$ cat config.mk
export PLATFORM = ihp-sg13g2
export DESIGN_NAME = axi_wr_slave_bridge_flat
export DESIGN_NICKNAME = d
export VERILOG_FILES = /design/src/rtl/axi_wr_slave_bridge_pkg.sv /design/src/rtl/axi_wr_slave_bridge_if.sv /design/src/rtl/axi_wr_slave_bridge_sync_fifo.sv /design/src/rtl/axi_wr_slave_bridge.sv /design/src/flat_wrapper.sv
export SDC_FILE = /design/constraint.sdc
export NUM_CORES = 1
export LEC_CHECK = 0
export ABC_AREA = 1
export BUFFER_PORTS_ARGS = -buffer_cell sg13g2_buf_2
export CELL_PAD_IN_SITES_DETAIL_PLACEMENT = 1
export CELL_PAD_IN_SITES_GLOBAL_PLACEMENT = 1
export CORE_MARGIN = 25
export CORE_UTILIZATION = 53
export CTS_CLUSTER_DIAMETER = 40
export DETAILED_ROUTE_END_ITERATION = 6
export GPL_TIMING_DRIVEN = 0
export PLACE_DENSITY = 0.84
export REMOVE_ABC_BUFFERS = 1
export SKIP_LAST_GASP = 1
export SYNTH_ARGS = -nofsm -noshare
export SYNTH_HDL_FRONTEND = slang
export SYNTH_SLANG_ARGS = --single-unit
$ cat constraint.sdc
create_clock -name ACLK -period 4.9 [get_ports ACLK]
set_input_delay 0.98 -clock ACLK [delete_from_list [all_inputs] [get_ports ACLK]]
set_output_delay 0.98 -clock ACLK [all_outputs]
set_load 0.01 [all_outputs]
$ cat src/rtl/axi_wr_slave_bridge_pkg.sv
// Shared types and default widths for the AXI write-channel slave of the AXI-to-I2C bridge.
// Optional build macro: AXI_WR_STRB_EN (adds WSTRB / cmd_strb byte strobes).
package axi_i2c_pkg;

  localparam int unsigned ADDR_WIDTH_DEF = 32;
  localparam int unsigned DATA_WIDTH_DEF = 32;
  localparam int unsigned FIFO_DEPTH_DEF = 8;
  localparam int unsigned LEN_W          = 8;
  localparam int unsigned SIZE_W         = 3;
  localparam int unsigned BURST_W        = 2;
  localparam int unsigned CNT_W          = 9;

  typedef enum logic [1:0] {
    FIXED = 2'b00,
    INCR  = 2'b01
  } burst_t;

  typedef enum logic [1:0] {
    OKAY   = 2'b00,
    SLVERR = 2'b10
  } resp_t;

  typedef enum logic [1:0] {
    IDLE,
    DATA,
    WAIT_RSP,
    RESP
  } wr_state_t;

  // Largest AWSIZE a data bus of the given width can carry.
  function automatic logic [SIZE_W-1:0] max_size(input int unsigned data_width);
    return SIZE_W'($clog2(data_width / 8));
  endfunction

endpackage

$ cat src/rtl/axi_wr_slave_bridge_if.sv
// AXI write address / data / response channels as seen by the bridge.
// Optional build macro: AXI_WR_STRB_EN (adds WSTRB).
interface axi_wr_slave_bridge_if
  import axi_i2c_pkg::*;
#(
  parameter int unsigned ADDR_WIDTH = ADDR_WIDTH_DEF,
  parameter int unsigned DATA_WIDTH = DATA_WIDTH_DEF
) ();

  logic                    AWVALID;
  logic                    AWREADY;
  logic [ADDR_WIDTH-1:0]   AWADDR;
  logic [LEN_W-1:0]        AWLEN;
  logic [SIZE_W-1:0]       AWSIZE;
  logic [BURST_W-1:0]      AWBURST;
  logic                    WVALID;
  logic                    WREADY;
  logic [DATA_WIDTH-1:0]   WDATA;
  logic                    WLAST;
`ifdef AXI_WR_STRB_EN
  logic [DATA_WIDTH/8-1:0] WSTRB;
`endif
  logic                    BVALID;
  logic                    BREADY;
  logic [1:0]              BRESP;

  modport master (
    output AWVALID, AWADDR, AWLEN, AWSIZE, AWBURST,
    output WVALID, WDATA, WLAST,
`ifdef AXI_WR_STRB_EN
    output WSTRB,
`endif
    output BREADY,
    input  AWREADY, WREADY, BVALID, BRESP
  );

  modport slave (
    input  AWVALID, AWADDR, AWLEN, AWSIZE, AWBURST,
    input  WVALID, WDATA, WLAST,
`ifdef AXI_WR_STRB_EN
    input  WSTRB,
`endif
    input  BREADY,
    output AWREADY, WREADY, BVALID, BRESP
  );

endinterface

$ cat src/rtl/axi_wr_slave_bridge_sync_fifo.sv
// Single-clock FIFO with registered flags and a one-cycle lookahead full indication.
module sync_fifo #(
  parameter int unsigned WIDTH = 8,
  parameter int unsigned DEPTH = 8
) (
  input  logic             clk,
  input  logic             rst_n,
  input  logic             i_push,
  input  logic [WIDTH-1:0] i_wdata,
  input  logic             i_pop,
  output logic [WIDTH-1:0] o_rdata,
  output logic             o_full,
  output logic             o_empty,
  output logic             o_full_nxt_c
);

  localparam int unsigned PTR_W = $clog2(DEPTH);
  localparam int unsigned CNT_W = PTR_W + 1;

  logic [WIDTH-1:0] r_mem [DEPTH];
  logic [PTR_W-1:0] r_wr_ptr;
  logic [PTR_W-1:0] r_rd_ptr;
  logic [CNT_W-1:0] r_count;
  logic             r_full;
  logic             r_empty;

  logic             w_pop;
  logic             w_push;
  logic [CNT_W-1:0] w_count_nxt;

  // Pop needs data; push into a full FIFO is only allowed when a pop frees a slot.
  assign w_pop        = i_pop && !r_empty;
  assign w_push       = i_push && (!r_full || w_pop);
  assign w_count_nxt  = r_count + CNT_W'(w_push) - CNT_W'(w_pop);
  assign o_full_nxt_c = (w_count_nxt == CNT_W'(DEPTH));

  assign o_rdata = r_mem[r_rd_ptr];
  assign o_full  = r_full;
  assign o_empty = r_empty;

  // Pointers, occupancy and flags.
  always_ff @(posedge clk or negedge rst_n) begin
    if (!rst_n) begin
      r_wr_ptr <= '0;
      r_rd_ptr <= '0;
      r_count  <= '0;
      r_full   <= 1'b0;
      r_empty  <= 1'b1;
    end else begin
      if (w_push) r_wr_ptr <= r_wr_ptr + PTR_W'(1);
      if (w_pop)  r_rd_ptr <= r_rd_ptr + PTR_W'(1);
      r_count <= w_count_nxt;
      r_full  <= o_full_nxt_c;
      r_empty <= (w_count_nxt == '0);
    end
  end

  // Storage array; contents need no reset because the flags gate visibility.
  always_ff @(posedge clk) begin
    if (w_push) r_mem[r_wr_ptr] <= i_wdata;
  end

endmodule

$ cat src/rtl/axi_wr_slave_bridge.sv
// AXI write-channel slave: takes one AW + W burst at a time, queues per-beat
// {addr, data, last} commands for the I2C engine and returns one B per burst.
// Optional build macro: AXI_WR_STRB_EN (WSTRB in, cmd_strb out; all-zero strobe beats are dropped).
module axi_wr_slave_bridge
  import axi_i2c_pkg::*;
#(
  parameter int unsigned ADDR_WIDTH = ADDR_WIDTH_DEF,
  parameter int unsigned DATA_WIDTH = DATA_WIDTH_DEF,
  parameter int unsigned FIFO_DEPTH = FIFO_DEPTH_DEF
) (
  input  logic                    ACLK,
  input  logic                    ARESETn,
  axi_wr_slave_bridge_if.slave    s_axi,
  output logic                    cmd_valid,
  input  logic                    cmd_ready,
  output logic [ADDR_WIDTH-1:0]   cmd_addr,
  output logic [DATA_WIDTH-1:0]   cmd_data,
  output logic                    cmd_last,
`ifdef AXI_WR_STRB_EN
  output logic [DATA_WIDTH/8-1:0] cmd_strb,
`endif
  input  logic                    rsp_valid,
  input  logic                    rsp_nack
);

  localparam int unsigned STRB_W     = DATA_WIDTH / 8;
  localparam logic [SIZE_W-1:0] MAX_SIZE_L = max_size(DATA_WIDTH);
`ifdef AXI_WR_STRB_EN
  localparam int unsigned FIFO_W     = ADDR_WIDTH + DATA_WIDTH + 1 + STRB_W;
`else
  localparam int unsigned FIFO_W     = ADDR_WIDTH + DATA_WIDTH + 1;
`endif

  wr_state_t             r_state;
  logic                  r_awready;
  logic                  r_wready;
  logic                  r_bvalid;
  resp_t                 r_bresp;
  logic [ADDR_WIDTH-1:0] r_addr;
  logic [LEN_W-1:0]      r_len;
  logic [SIZE_W-1:0]     r_size;
  logic                  r_incr;
  logic                  r_legal;
  logic                  r_err;
  logic [CNT_W-1:0]      r_beat_cnt;
  logic [CNT_W-1:0]      r_push_cnt;
  logic [CNT_W-1:0]      r_rsp_cnt;

  wr_state_t             w_state_nxt;
  logic                  w_awready_nxt;
  logic                  w_wready_nxt;
  logic                  w_bvalid_nxt;
  resp_t                 w_bresp_nxt;
  logic [ADDR_WIDTH-1:0] w_addr_nxt;
  logic [LEN_W-1:0]      w_len_nxt;
  logic [SIZE_W-1:0]     w_size_nxt;
  logic                  w_incr_nxt;
  logic                  w_legal_nxt;
  logic                  w_err_nxt;
  logic [CNT_W-1:0]      w_beat_nxt;
  logic [CNT_W-1:0]      w_push_cnt_nxt;
  logic [CNT_W-1:0]      w_rsp_cnt_nxt;

  logic                  w_aw_hs;
  logic                  w_w_hs;
  logic                  w_aw_legal;
  logic                  w_strb_ok;
  logic                  w_push;
  logic                  w_pop;
  logic                  w_rsp_acc;
  logic [CNT_W-1:0]      w_len_p1;
  logic [FIFO_W-1:0]     w_fifo_wdata;
  logic [FIFO_W-1:0]     w_fifo_rdata;
  logic                  w_fifo_full;
  logic                  w_fifo_empty;
  logic                  w_fifo_full_nxt;

  assign s_axi.AWREADY = r_awready;
  assign s_axi.WREADY  = r_wready;
  assign s_axi.BVALID  = r_bvalid;
  assign s_axi.BRESP   = r_bresp;

  // Channel handshakes; the full term is a guard, WREADY is already low when full.
  assign w_aw_hs = (r_state == IDLE) && r_awready && s_axi.AWVALID;
  assign w_w_hs  = (r_state == DATA) && r_wready && s_axi.WVALID && !w_fifo_full;

  // A burst is serviceable only for FIXED/INCR with a size that fits the data bus.
  assign w_aw_legal = ((s_axi.AWBURST == FIXED) || (s_axi.AWBURST == INCR)) &&
                      (s_axi.AWSIZE <= MAX_SIZE_L);

`ifdef AXI_WR_STRB_EN
  assign w_strb_ok    = |s_axi.WSTRB;
  assign w_fifo_wdata = {r_addr, s_axi.WDATA, s_axi.WLAST, s_axi.WSTRB};
  assign {cmd_addr, cmd_data, cmd_last, cmd_strb} = w_fifo_rdata;
`else
  assign w_strb_ok    = 1'b1;
  assign w_fifo_wdata = {r_addr, s_axi.WDATA, s_axi.WLAST};
  assign {cmd_addr, cmd_data, cmd_last} = w_fifo_rdata;
`endif

  assign w_push    = w_w_hs && r_legal && w_strb_ok;
  assign cmd_valid = !w_fifo_empty;
  assign w_pop     = cmd_valid && cmd_ready;
  assign w_len_p1  = CNT_W'(r_len) + CNT_W'(1);

  // Engine results count only while beats can be outstanding; surplus pulses are dropped.
  assign w_rsp_acc = ((r_state == DATA) || (r_state == WAIT_RSP)) && rsp_valid &&
                     (r_rsp_cnt != r_push_cnt);

  sync_fifo #(
    .WIDTH (FIFO_W),
    .DEPTH (FIFO_DEPTH)
  ) u_cmd_fifo (
    .clk          (ACLK),
    .rst_n        (ARESETn),
    .i_push       (w_push),
    .i_wdata      (w_fifo_wdata),
    .i_pop        (w_pop),
    .o_rdata      (w_fifo_rdata),
    .o_full       (w_fifo_full),
    .o_empty      (w_fifo_empty),
    .o_full_nxt_c (w_fifo_full_nxt)
  );

  // Next state, burst bookkeeping and next values of the registered channel outputs.
  always_comb begin
    w_state_nxt    = r_state;
    w_addr_nxt     = r_addr;
    w_len_nxt      = r_len;
    w_size_nxt     = r_size;
    w_incr_nxt     = r_incr;
    w_legal_nxt    = r_legal;
    w_err_nxt      = r_err;
    w_beat_nxt     = r_beat_cnt;
    w_push_cnt_nxt = r_push_cnt;
    w_rsp_cnt_nxt  = r_rsp_cnt;
    w_awready_nxt  = 1'b0;
    w_wready_nxt   = 1'b0;
    w_bvalid_nxt   = 1'b0;
    w_bresp_nxt    = OKAY;

    case (r_state)
      IDLE: begin
        if (w_aw_hs) begin
          w_addr_nxt     = s_axi.AWADDR;
          w_len_nxt      = s_axi.AWLEN;
          w_size_nxt     = s_axi.AWSIZE;
          w_incr_nxt     = (s_axi.AWBURST == INCR);
          w_legal_nxt    = w_aw_legal;
          w_err_nxt      = 1'b0;
          w_beat_nxt     = '0;
          w_push_cnt_nxt = '0;
          w_rsp_cnt_nxt  = '0;
          w_state_nxt    = DATA;
        end
      end
      DATA: begin
        if (w_w_hs) begin
          w_beat_nxt = r_beat_cnt + CNT_W'(1);
          if (w_push) w_push_cnt_nxt = r_push_cnt + CNT_W'(1);
          if (!r_legal) w_err_nxt = 1'b1;
          if (r_incr) w_addr_nxt = r_addr + (ADDR_WIDTH'(1) << r_size);
          if (s_axi.WLAST) begin
            if (w_beat_nxt != w_len_p1) w_err_nxt = 1'b1;
            w_state_nxt = WAIT_RSP;
          end
        end
      end
      WAIT_RSP: begin
        if (r_rsp_cnt == r_push_cnt) w_state_nxt = RESP;
      end
      RESP: begin
        if (s_axi.BREADY && r_bvalid) w_state_nxt = IDLE;
      end
      default: w_state_nxt = IDLE;
    endcase

    if (w_rsp_acc) begin
      w_rsp_cnt_nxt = r_rsp_cnt + CNT_W'(1);
      if (rsp_nack) w_err_nxt = 1'b1;
    end

    w_awready_nxt = (w_state_nxt == IDLE);
    w_wready_nxt  = (w_state_nxt == DATA) && !w_fifo_full_nxt;
    w_bvalid_nxt  = (w_state_nxt == RESP);
    if ((w_state_nxt == RESP) && w_err_nxt) w_bresp_nxt = SLVERR;
  end

  // State, burst context and registered channel outputs.
  always_ff @(posedge ACLK or negedge ARESETn) begin
    if (!ARESETn) begin
      r_state    <= IDLE;
      r_awready  <= 1'b0;
      r_wready   <= 1'b0;
      r_bvalid   <= 1'b0;
      r_bresp    <= OKAY;
      r_addr     <= '0;
      r_len      <= '0;
      r_size     <= '0;
      r_incr     <= 1'b0;
      r_legal    <= 1'b0;
      r_err      <= 1'b0;
      r_beat_cnt <= '0;
      r_push_cnt <= '0;
      r_rsp_cnt  <= '0;
    end else begin
      r_state    <= w_state_nxt;
      r_awready  <= w_awready_nxt;
      r_wready   <= w_wready_nxt;
      r_bvalid   <= w_bvalid_nxt;
      r_bresp    <= w_bresp_nxt;
      r_addr     <= w_addr_nxt;
      r_len      <= w_len_nxt;
      r_size     <= w_size_nxt;
      r_incr     <= w_incr_nxt;
      r_legal    <= w_legal_nxt;
      r_err      <= w_err_nxt;
      r_beat_cnt <= w_beat_nxt;
      r_push_cnt <= w_push_cnt_nxt;
      r_rsp_cnt  <= w_rsp_cnt_nxt;
    end
  end

endmodule

$ cat src/flat_wrapper.sv
// flat-port wrapper written by rule: the top's interface ports become plain ports
module axi_wr_slave_bridge_flat import axi_i2c_pkg::*;
#(
  parameter int unsigned ADDR_WIDTH = ADDR_WIDTH_DEF,
  parameter int unsigned DATA_WIDTH = DATA_WIDTH_DEF,
  parameter int unsigned FIFO_DEPTH = FIFO_DEPTH_DEF
)
  (ACLK, ARESETn, cmd_valid, cmd_ready, cmd_addr, cmd_data, cmd_last, rsp_valid, rsp_nack, s_axi_AWVALID, s_axi_AWADDR, s_axi_AWLEN, s_axi_AWSIZE, s_axi_AWBURST, s_axi_WVALID, s_axi_WDATA, s_axi_WLAST, s_axi_BREADY, s_axi_AWREADY, s_axi_WREADY, s_axi_BVALID, s_axi_BRESP);
  axi_wr_slave_bridge_if #(.ADDR_WIDTH(ADDR_WIDTH), .DATA_WIDTH(DATA_WIDTH)) s_axi_i ();
  input  logic ACLK;
  input  logic ARESETn;
  output logic cmd_valid;
  input  logic cmd_ready;
  output logic [ADDR_WIDTH-1:0] cmd_addr;
  output logic [DATA_WIDTH-1:0] cmd_data;
  output logic cmd_last;
  input  logic rsp_valid;
  input  logic rsp_nack;
  input wire logic [$bits(s_axi_i.AWVALID)-1:0] s_axi_AWVALID;
  input wire logic [$bits(s_axi_i.AWADDR)-1:0] s_axi_AWADDR;
  input wire logic [$bits(s_axi_i.AWLEN)-1:0] s_axi_AWLEN;
  input wire logic [$bits(s_axi_i.AWSIZE)-1:0] s_axi_AWSIZE;
  input wire logic [$bits(s_axi_i.AWBURST)-1:0] s_axi_AWBURST;
  input wire logic [$bits(s_axi_i.WVALID)-1:0] s_axi_WVALID;
  input wire logic [$bits(s_axi_i.WDATA)-1:0] s_axi_WDATA;
  input wire logic [$bits(s_axi_i.WLAST)-1:0] s_axi_WLAST;
  input wire logic [$bits(s_axi_i.BREADY)-1:0] s_axi_BREADY;
  output wire logic [$bits(s_axi_i.AWREADY)-1:0] s_axi_AWREADY;
  output wire logic [$bits(s_axi_i.WREADY)-1:0] s_axi_WREADY;
  output wire logic [$bits(s_axi_i.BVALID)-1:0] s_axi_BVALID;
  output wire logic [$bits(s_axi_i.BRESP)-1:0] s_axi_BRESP;
  assign s_axi_i.AWVALID = s_axi_AWVALID;
  assign s_axi_i.AWADDR = s_axi_AWADDR;
  assign s_axi_i.AWLEN = s_axi_AWLEN;
  assign s_axi_i.AWSIZE = s_axi_AWSIZE;
  assign s_axi_i.AWBURST = s_axi_AWBURST;
  assign s_axi_i.WVALID = s_axi_WVALID;
  assign s_axi_i.WDATA = s_axi_WDATA;
  assign s_axi_i.WLAST = s_axi_WLAST;
  assign s_axi_i.BREADY = s_axi_BREADY;
  assign s_axi_AWREADY = s_axi_i.AWREADY;
  assign s_axi_WREADY = s_axi_i.WREADY;
  assign s_axi_BVALID = s_axi_i.BVALID;
  assign s_axi_BRESP = s_axi_i.BRESP;
  axi_wr_slave_bridge #(.ADDR_WIDTH(ADDR_WIDTH), .DATA_WIDTH(DATA_WIDTH), .FIFO_DEPTH(FIFO_DEPTH)) u_core (.ACLK(ACLK), .ARESETn(ARESETn), .s_axi(s_axi_i), .cmd_valid(cmd_valid), .cmd_ready(cmd_ready), .cmd_addr(cmd_addr), .cmd_data(cmd_data), .cmd_last(cmd_last), .rsp_valid(rsp_valid), .rsp_nack(rsp_nack));
endmodule
==> results of run 1 <==
==> worst min-delay path by stage <==
stage                     slack, ns  cells past startpoint                                     start                                       end
after global placement         0.28                      2  u_core.u_cmd_fifo.r_mem[4][51]$_DFFE_PP_  u_core.u_cmd_fifo.r_mem[4][51]$_DFFE_PP_
after CTS                      0.23                      2             u_core.r_addr[22]$_DFFE_PN0P_  u_core.u_cmd_fifo.r_mem[2][55]$_DFFE_PP_
final                          0.29                      2  u_core.u_cmd_fifo.r_mem[4][18]$_DFFE_PP_  u_core.u_cmd_fifo.r_mem[4][18]$_DFFE_PP_
after global routing           0.18                      2              u_core.r_addr[2]$_DFFE_PN0P_  u_core.u_cmd_fifo.r_mem[0][35]$_DFFE_PP_
after detailed placement       0.28                      2  u_core.u_cmd_fifo.r_mem[5][19]$_DFFE_PP_  u_core.u_cmd_fifo.r_mem[5][19]$_DFFE_PP_
after floorplan                0.27                      2  u_core.u_cmd_fifo.r_mem[0][10]$_DFFE_PP_  u_core.u_cmd_fifo.r_mem[0][10]$_DFFE_PP_
==> flip-flops by register name, summed over array words and instances (netlist names), 2 cells and up <==
name / count
u_core.r_addr: 32
u_core.u_cmd_fifo.r_wr_ptr: 3
u_core.u_cmd_fifo.r_mem: 520
u_core.r_len: 8
u_core.u_cmd_fifo.r_count: 4
u_core.u_cmd_fifo.r_rd_ptr: 3
u_core.r_rsp_cnt: 9
u_core.r_size: 3
u_core.r_state: 2
u_core.r_push_cnt: 9
u_core.r_beat_cnt: 9
==> through the flow <==
stage	util (%)	TNS, ns	total power [W]
floorplan	-	-326.86	0.0102
global placement	56.6	-2772.77	0.0118
detailed placement	59.5	0	0.0119
CTS	68.9	0	0.0200
global route	68.9	0	0.0207
finish	68.9	0	0.0201
==> where the power goes <==
group / switching [W] / internal (W)
Combinational: 0.00287 / 0.00124
Sequential: 0.000303 / 0.00771
Clock: 0.00227 / 0.00572
Total: 0.00545 / 0.0147
==> layout make-up <==
cell class	count	area (sq um)
clock buffer	203	8690
clock inverter	53	386
fill	5905	30000
inverter	177	1000
multi-input combinational	1998	18600
sequential	611	29900
tie	521	3780
timing repair buffer	539	4190
==> routing by layer <==
| metal | GRT usage, % | vias to the layer above | part of all wire, % |
|---|---|---|---|
| Metal2 | 38.7 | 13700 | 50 |
| Metal1 | - | 12400 | - |
| Metal3 | 23.3 | 1552 | 42 |
| Metal5 | 0.103 | - | 0.30 |
| Metal4 | 1.42 | 21 | 7.5 |
==> layout by cell type (no fill, tap or decap) <==
cell type  count
nand2_2       12
nor3_2         2
o21ai_1      651
nor3_1        13
inv_4         18
and3_1         6
inv_2         22
nand3b_1       1
nand4_1       12
a22oi_1       71
a21oi_1      112
nor2_2         2
nand3_1       83
buf_1        384
nor2b_2        1
dfrbpq_1     611
xor2_1        13
or2_1          1
tiehi        520
nor2b_1       14
mux2_1        40
a221oi_1     107
nand2_1      606
tielo          1
buf_2        155
buf_16       179
buf_8         24
inv_1        190
nor2_1        48
a21o_1        37
and2_1         3
or2_2          2
nor4_1         5
nand2b_1     112
xnor2_1       44
==> critical path, delay by kind of cell, from the launching register on <==
family,cells,cell delay [ns]
compound gates,2,0.35
buf+inv,9,1.99
simple gates,1,0.10
flops,1,0.26
==> kinds of logic (layout without fill, tap and decap cells) <==
kind of cell | Yosys count | after routing | share of synthesized area, %
other | 2 | 521 | 0.0281
AND/OR/NAND/NOR | 923 | 923 | 14.1
XOR/XNOR | 57 | 57 | 1.60
multiplexers | 40 | 40 | 1.41
buffers and inverters | 429 | 972 | 6.03
AO/OA/AOI/OAI | 978 | 978 | 18.8
flip-flops | 611 | 611 | 58.0
==> flow_summary.toml, run 1 <==
[clocking]
cts_setup_buffers = 0
ctsHtreeMaxLevel = 5
cts_buffer_depth = 4
cts.sink_count = 611
ctsResizeCount = 0
tritoncts = "done"
cts_hold_buf = 0
clock_latency_ns = 0.43
numCtsBuffers = 174
root_buffer = "buf_16"
clk_pin_slew_ns = 0.02

[synth]
ys.flop_type = "dfrbpq_1"
yosys.area.top_type = "dfrbpq_1"
yosys-top-cells-area = "dfrbpq_1 (58%), o21ai_1 (11%), nand2_1 (8.5%)"
synth_common_cells = "o21ai_1 (651), dfrbpq_1 (611), nand2_1 (606), buf_1 (233), inv_1 (167)"
yosysWarnings = 1
yosysMostFrequentCell = "o21ai_1"
syn_area_sq_mm = 0.0516
avgSynthCellArea_sq_um = 17.0
ys_seq_elements = 611
synth_top_area_share_pct = 58.0
yosysUniqueCellTypes = 36
synth_seq_area_share_pct = 58.0
syn_inst = 3040

[timing]
setup-violations-final = 0
fin_skew_ns = 0.0430
finalHoldViolations = 0
max_freq_mhz = 246
worst_slack_ns = 0.836
whs_ns = 0.287
fin_crit_ns = 4.06
rsz0062_at_grt = "false"
drv_slew = 0
slew_headroom_pct = 82.8
drv_fanout = 1
worstMarginPinSlew_ns = 0.432
period_share_pct = 82.9

[route]
routed_wl_mm = 159
metal2_length_mm = 79.6
first_pass_iters = 5
drc = 0
first_iter_violations = 2176
wl_metal4_mm = 12.0
route.metal3.wl_mm = 67.0
num_vias = 27700
post_drt_wl_per_cell_microns = 38.8
drtAntennaViolNets = 0
vias_per_cell = 6.75

[worst_setup_path]
critPathMaxFanout = 8
end_kind = "primary output"
worstPathRequired_ns = 3.92
r2r-end = "u_core.u_cmd_fifo.r_mem[0][43]$_DFFE_PP_"
cpMostUsedCell = "buf_1"
r2r_slack_ns = 1.15
startpoint = "u_core.u_cmd_fifo.r_rd_ptr[1]$_DFFE_PN0P_"
crit_path_max_incr_delay_ns = 0.31
reg2regPathDepth = 15
critPathKind = "reg2out"
reg2reg_from = "u_core.r_state[0]$_DFF_PN0_"
crit_end = "cmd_addr[10]"
worstPathArrival_ns = 3.08
cp_slowest_cell = "buf_1"
crit_chain = "inv_1 -> buf_1 -> buf_1 -> buf_1 -> nor2_1 -> buf_1 -> buf_1 -> buf_1 -> buf_1 -> a221oi_1 -> a22oi_1 -> buf_2"
startpoint_type = "register"

[final_layout]
area_growth_pct = 28.9
design_area_sq_mm = 0.0665
fin_cells = 4102
fin_nets = 4108
layout-drive-gt1-share_pct = 10.2
diodes = 0

[pwr]
vdd_drop_max_v = 0.00676
power_leakage_nw = 1880
power.density_mw_per_mm2 = 302

[hold_path]
hp-class = "reg2reg"

[global_route]
antenna_found_initial = 0
grt_overflow = 0
grt_pass1_wl_mm = 234
grt_max_degree = 17
grt_usage_pct = 15.5
grt_pass1_vias = 28000

[outcome]
violations = "fanout limit"
outcome = "complete, but fails checks"

[die]
io_pins = 157
rows = 82
core_sq_mm = 0.0966
start_util_pct = 53.5
die_h_microns = 362
fp.dieW_microns = 362
tap_cells = 0
dieArea_sq_mm = 0.131

[place]
dp.final_hpwl_mm = 101
port_buffers = 155
post-place-ws_ns = 1.19
dpl_cell_area_sq_mm = 0.0575
gp_congestion = 0.525
numPlacedInstances = 3846

[flow_run]
drv_cap = 0
(Power assumes the default switching activity.)
==> inputs of run 2 (changes only) <==
CORE_UTILIZATION = 44   (was 53)
PLACE_DENSITY = 0.73   (was 0.84)
clock period = 3.4 ns   (was 4.9 ns; I/O delays follow)
==> run 2 against run 1 <==
Compared with the run above:
- the flow still finishes with violations (fanout limit)
- first-iteration DRC count down 30%
- hold slack worse by 0.0020 ns
- via count down 9.0%
- clock-buffer cell count up 3
- design area up 0.51%
- power up 43%
- register-to-register slack worse by 1.0 ns
- global-route usage down 3.8 points
- critical path depth up 4
- clock skew down 0.031 ns
- critical endpoint is now u_core.u_cmd_fifo.r_mem[3][44]$_DFFE_PP_
- largest cell class unchanged
- largest power group is now clock
- highest routed layer unchanged
==> flow_summary.toml, run 2 (same netlist as run 1, synthesis figures left out) <==
[outcome]
outcome = "complete, but fails checks"
violations = "fanout limit"

[clocking]
ctsHtreeMaxLevel = 5
cts.sink_count = 611
root_buffer = "buf_16"
cts_hold_buf = 0
tritoncts = "done"
cts_buffer_depth = 4
clock_latency_ns = 0.40
numCtsBuffers = 179
clk_pin_slew_ns = 0.02

[timing]
fin_skew_ns = 0.0124
drv_fanout = 1
drv_slew = 0
finalHoldViolations = 0
setup_tns_ns = 0
slew_headroom_pct = 85.1
period_share_pct = 96.0
fin_crit_ns = 3.26
worst_slack_ns = 0.136
setup-violations-final = 0
rsz0062_at_grt = "true"
max_freq_mhz = 306
worstMarginPinSlew_ns = 0.374

[final_layout]
regMostFlops = "u_core.u_cmd_fifo.r_mem"
area_growth_pct = 29.6
top_regs = "u_core.u_cmd_fifo.r_mem: 520 flops, u_core.r_addr: 32 flops"
layout-drive-gt1-share_pct = 11.3
diodes = 0
design_area_sq_mm = 0.0669
largest_register_ffs = 520
fin_util_pct = 57.5
fillers = 7435
fin_nets = 4112
final_cell_mix = "o21ai_1 (651), dfrbpq_1 (611), nand2_1 (605)"
final_common_cell = "o21ai_1"

[worst_setup_path]
critPathKind = "reg2reg"
worst-path-buf-inv = 11
worstPathRequired_ns = 3.66
worstPathArrival_ns = 3.52
cp_slowest_cell = "buf_1"
critPathMaxFanout = 8
end_kind = "register"
startpoint_type = "register"
crit_path_max_incr_delay_ns = 0.27
crit_chain = "inv_1 -> nor2_1 -> buf_1 -> buf_2 -> buf_2 -> and3_1 -> inv_1 -> nor2_2 -> buf_1 -> nand4_1 -> buf_1 -> buf_1 -> buf_1 -> buf_1 -> buf_1 -> o21ai_1"
cpMostUsedCell = "buf_1"
crit_family = "buffers and inverters"

[pwr]
seqPwrFrac_pct = 39.9
vdd_drop_max_v = 0.0137
cell_internal_pwr_w = 0.0214
power.density_mw_per_mm2 = 431
power_leakage_nw = 3140
combPwrFrac_pct = 19.9
power.total_w = 0.0288
p_clk_share_pct = 40.2
power.switching_w = 0.00744
swShare_pct = 25.8

[global_route]
grt_pass1_wl_mm = 209
grt_max_degree = 17
grt_pass1_vias = 26400
grt_usage_pct = 11.7
grt_overflow = 0
antenna_found_initial = 0

[route]
post_drt_wl_per_cell_microns = 34.4
first_pass_iters = 4
drc = 0
num_vias = 25200
first_iter_violations = 1520
vias_per_cell = 6.14
routed_wl_mm = 141
drtAntennaViolNets = 0

[flow_run]
drv_cap = 0

[die]
die_h_microns = 393
tap_cells = 0
start_util_pct = 44.4
fp.dieW_microns = 393
rows = 90
io_pins = 157
core_sq_mm = 0.116
dieArea_sq_mm = 0.154

[place]
post-place-ws_ns = -0.420
port_buffers = 155
dp.final_hpwl_mm = 104
gp_congestion = 0.506
dpl_cell_area_sq_mm = 0.0574

[hold_path]
hp-class = "reg2reg"
[run 2: changes by cell type in the layout (fill, tap and decap cells not counted), moves of 4 or more]
cell	change
buf_1	-38
buf_2	+33
inv_2	+9
buf_16	+7
buf_4	+4
buf_8	-4
inv_4	-4
[run 2: timing repair]
item,4_1_cts,5_1_grt
setup endpoints to repair,240,64
pin swaps,1,1
setup buffers,1,2
gates resized for setup,32,11
[run 2: power groups by stage]
stage	Clock [W]	Sequential [W]	Combinational, W
6_report	0.0116	0.0115	0.00573
2_1_floorplan	0	0.0116	0.00311
3_3_place_gp	0	0.0119	0.00504
5_1_grt	0.0120	0.0116	0.00631
4_1_cts	0.0116	0.0115	0.00572
3_5_place_dp	0	0.0116	0.00560
[run 2: per-layer routing]
| layer | up-vias | GRT usage, % | part of all wire, % | wire [microns] |
|---|---|---|---|---|
| Metal4 | 19 | 0.307 | 3.1 | 4370 |
| Metal2 | 12100 | 28.6 | 53 | 74200 |
| Metal3 | 600 | 18.9 | 44 | 62500 |
| Metal5 | - | 0 | 0.095 | 134 |
| Metal1 | 12500 | - | - | - |
[run 2: per-stage QoR]
stage               std cells  hold WS [ns]
finish                   4109         0.285
global route             4109         0.298
CTS                      4107         0.286
detailed placement       3843         0.279
global placement         3462         0.275
floorplan                3307         0.266
[run 2: layout make-up]
cell class                      instances  area, sq um  area share (%)
Timing Repair Buffer                  538         4270            6.39
Inverter                              177         1010            1.50
Multi-Input combinational cell       1998        18600            27.8
Tie cell                              521         3780            5.65
Sequential cell                       611        29900            44.8
Clock inverter                         58          406           0.608
Clock buffer                          206         8910            13.3
[run 2: worst reg2reg max path: cells and delay by family, from the launching register on]
kind / cells / stage delay (ns)
and+or+nand+nor: 4 / 0.52
AOI/OAI and AO/OA: 1 / 0.13
buffers and inverters: 11 / 2.30
DFF: 1 / 0.19
[run 2: worst paths after layout]
check	cells after the start	to	from	slack, ns
worst max-delay path	16	u_core.u_cmd_fifo.r_mem[3][44]$_DFFE_PP_	u_core.r_state[0]$_DFF_PN0_	0.14
min in group asynchronous	2	u_core.r_addr[27]$_DFFE_PN0P_	ARESETn	0.67
worst min register to register	2	u_core.u_cmd_fifo.r_mem[5][29]$_DFFE_PP_	u_core.u_cmd_fifo.r_mem[5][29]$_DFFE_PP_	0.29
worst min-delay path	2	u_core.u_cmd_fifo.r_mem[5][29]$_DFFE_PP_	u_core.u_cmd_fifo.r_mem[5][29]$_DFFE_PP_	0.29
worst max register to register	16	u_core.u_cmd_fifo.r_mem[3][44]$_DFFE_PP_	u_core.r_state[0]$_DFF_PN0_	0.14
max in group asynchronous	7	u_core.r_len[4]$_DFFE_PN0P_	ARESETn	1.38
==> inputs of run 3 (changes only) <==
CORE_UTILIZATION = 53   (was 44)
PLACE_DENSITY = 0.84   (was 0.73)
clock period = 4 ns   (was 3.4 ns; I/O delays follow)
==> run 3 against run 2 <==
Compared with the run above:
- the flow still finishes with violations (fanout limit)
- setup slack worse by 0.014 ns
- cell count is 0.17% lower
- highest routed layer unchanged
- die area is 15% lower
- clock-buffer cell count is 3 lower
- clock skew is 0.028 ns higher
- utilization is 11 points higher
- design area is 0.50% lower
- power is 15% lower
- global-route usage is 3.8 points higher
- clock power is 16% lower
- routed wire length is 13% higher
- first-iteration DRC count is 42% higher
==> flow_summary.toml, run 3 (same netlist as run 1, synthesis figures left out) <==
[route]
drtAntennaViolNets = 0
first_pass_iters = 7
drc = 0
num_vias = 27600
first_iter_violations = 2155
post_drt_wl_per_cell_microns = 38.8
vias_per_cell = 6.73
routed_wl_mm = 159

[final_layout]
top_regs = "u_core.u_cmd_fifo.r_mem: 520 flops, u_core.r_addr: 32 flops"
fin_nets = 4108
area_growth_pct = 28.9
layout-drive-gt1-share_pct = 10.2
seqCellArea_sq_mm = 0.0299
diodes = 0
multi_input_area_sq_mm = 0.0186
largest_register_ffs = 520
final_cell_mix = "o21ai_1 (651), dfrbpq_1 (611), nand2_1 (605)"
regMostFlops = "u_core.u_cmd_fifo.r_mem"
fillers = 5905
final_common_cell = "o21ai_1"
design_area_sq_mm = 0.0665

[die]
dieArea_sq_mm = 0.131
io_pins = 157
core_sq_mm = 0.0966
start_util_pct = 53.5
tap_cells = 0
die_h_microns = 362
rows = 82
fp.dieW_microns = 362

[worst_setup_path]
critPathKind = "reg2out"
crit_path_max_incr_delay_ns = 0.31
end_kind = "primary output"
cp_slowest_cell = "buf_1"
critPathMaxFanout = 8
worstPathRequired_ns = 3.20
worstPathArrival_ns = 3.08
startpoint_type = "register"
cpMostUsedCell = "buf_1"
crit_chain = "inv_1 -> buf_1 -> buf_1 -> buf_1 -> nor2_1 -> buf_1 -> buf_1 -> buf_1 -> buf_1 -> a221oi_1 -> a22oi_1 -> buf_2"

[hold_path]
hp-class = "reg2reg"

[place]
post-place-ws_ns = 0.457
port_buffers = 155
dpl_cell_area_sq_mm = 0.0575
dp.final_hpwl_mm = 101
gp_congestion = 0.525

[global_route]
grt_max_degree = 17
grt_pass1_vias = 28000
grt_busiest_layer = "Metal2"
grt_usage_pct = 15.5
grt_overflow = 0
grt.metal2_usage_pct = 38.7
antenna_found_initial = 0
metal4_usage_pct = 1.42
grt_pass1_wl_mm = 234
use_metal3_pct = 23.3

[clocking]
cts_setup_buffers = 0
numCtsBuffers = 174
clock_latency_ns = 0.43
clk_pin_slew_ns = 0.03
cts_buffer_depth = 4
cts.sink_count = 611
tritoncts = "done"
root_buffer = "buf_16"
ctsHtreeMaxLevel = 5

[flow_run]
drv_cap = 0

[pwr]
power.density_mw_per_mm2 = 370
power_leakage_nw = 1880
vdd_drop_max_v = 0.00833

[timing]
drv_fanout = 1
fin_crit_ns = 3.88
fin_skew_ns = 0.0407
slew_headroom_pct = 82.9
worst_slack_ns = 0.122
period_share_pct = 97.0
worstMarginPinSlew_ns = 0.429
drv_slew = 0
max_freq_mhz = 258
finalHoldViolations = 0
rsz0062_at_grt = "false"
setup-violations-final = 0

[outcome]
outcome = "complete, but fails checks"
violations = "fanout limit"
## run 3: cell count changes in the layout (fill, tap and decap cells not counted), sizes merged
| cell | delta |
|---|---|
| inv | -5 |
| buf | -2 |
## run 3: worst max-delay path: cells and delay by family, from the launching register on
| kind | cells | cell delay [ns] |
|---|---|---|
| flops | 1 | 0.27 |
| compound gates | 2 | 0.32 |
| simple gates | 1 | 0.10 |
| buf+inv | 9 | 2.00 |
## run 3: cell type report
| class | count | share of cell area, % |
|---|---|---|
| clock buffer | 203 | 13.1 |
| clock inverter | 53 | 0.581 |
| inverter | 177 | 1.51 |
| multi-input combinational | 1998 | 27.9 |
| sequential | 611 | 45.0 |
| tie | 521 | 5.68 |
| timing repair buffer | 539 | 6.30 |
## run 3: what timing repair did
action | 4_1_cts | 5_1_grt
hold endpoints to repair | 0 | 0
hold buffers | 0 | 0
gates resized for setup | 0 | 2
endpoints found under the setup margin | 0 | 6
## run 3: path summary, 6_finish.rpt
path | slack, ns | endpoint | cells after the start | from
worst min-delay path | 0.29 | u_core.u_cmd_fifo.r_mem[4][18]$_DFFE_PP_ | 2 | u_core.u_cmd_fifo.r_mem[4][18]$_DFFE_PP_
worst max register to register | 0.23 | u_core.u_cmd_fifo.r_mem[0][43]$_DFFE_PP_ | 15 | u_core.r_state[0]$_DFF_PN0_
worst min register to register | 0.29 | u_core.u_cmd_fifo.r_mem[4][18]$_DFFE_PP_ | 2 | u_core.u_cmd_fifo.r_mem[4][18]$_DFFE_PP_
min in group asynchronous | 0.82 | u_core.r_addr[21]$_DFFE_PN0P_ | 2 | ARESETn
max in group asynchronous | 2.57 | u_core.r_addr[25]$_DFFE_PN0P_ | 4 | ARESETn
worst max-delay path | 0.12 | cmd_data[6] | 12 | u_core.u_cmd_fifo.r_rd_ptr[1]$_DFFE_PN0P_
## run 3: power by group
group	switching (W)	total [W]	internal, W
Combinational	0.00352	0.00504	0.00152
Sequential	0.000371	0.00981	0.00944
Clock	0.00278	0.00978	0.00700
Total	0.00667	0.0246	0.0180
## run 3: stage by stage
step / hold slack (ns) / instances / TNS, ns / utilization (%) / total power [W]
floorplan: 0.266 / 3307 / -825.27 / - / 0.0125
global placement: 0.275 / 3462 / -3324.71 / 56.6 / 0.0144
detailed placement: 0.279 / 3846 / 0 / 59.5 / 0.0145
CTS: 0.227 / 4102 / 0 / 68.9 / 0.0245
global route: 0.177 / 4102 / 0 / 68.9 / 0.0254
finish: 0.287 / 4102 / 0 / 68.9 / 0.0246
## run 3: layer usage
layer,wire (microns),part of all wire [%]
Metal5,407,0.26
Metal4,11400,7.2
Metal3,67000,42
Metal2,80400,51
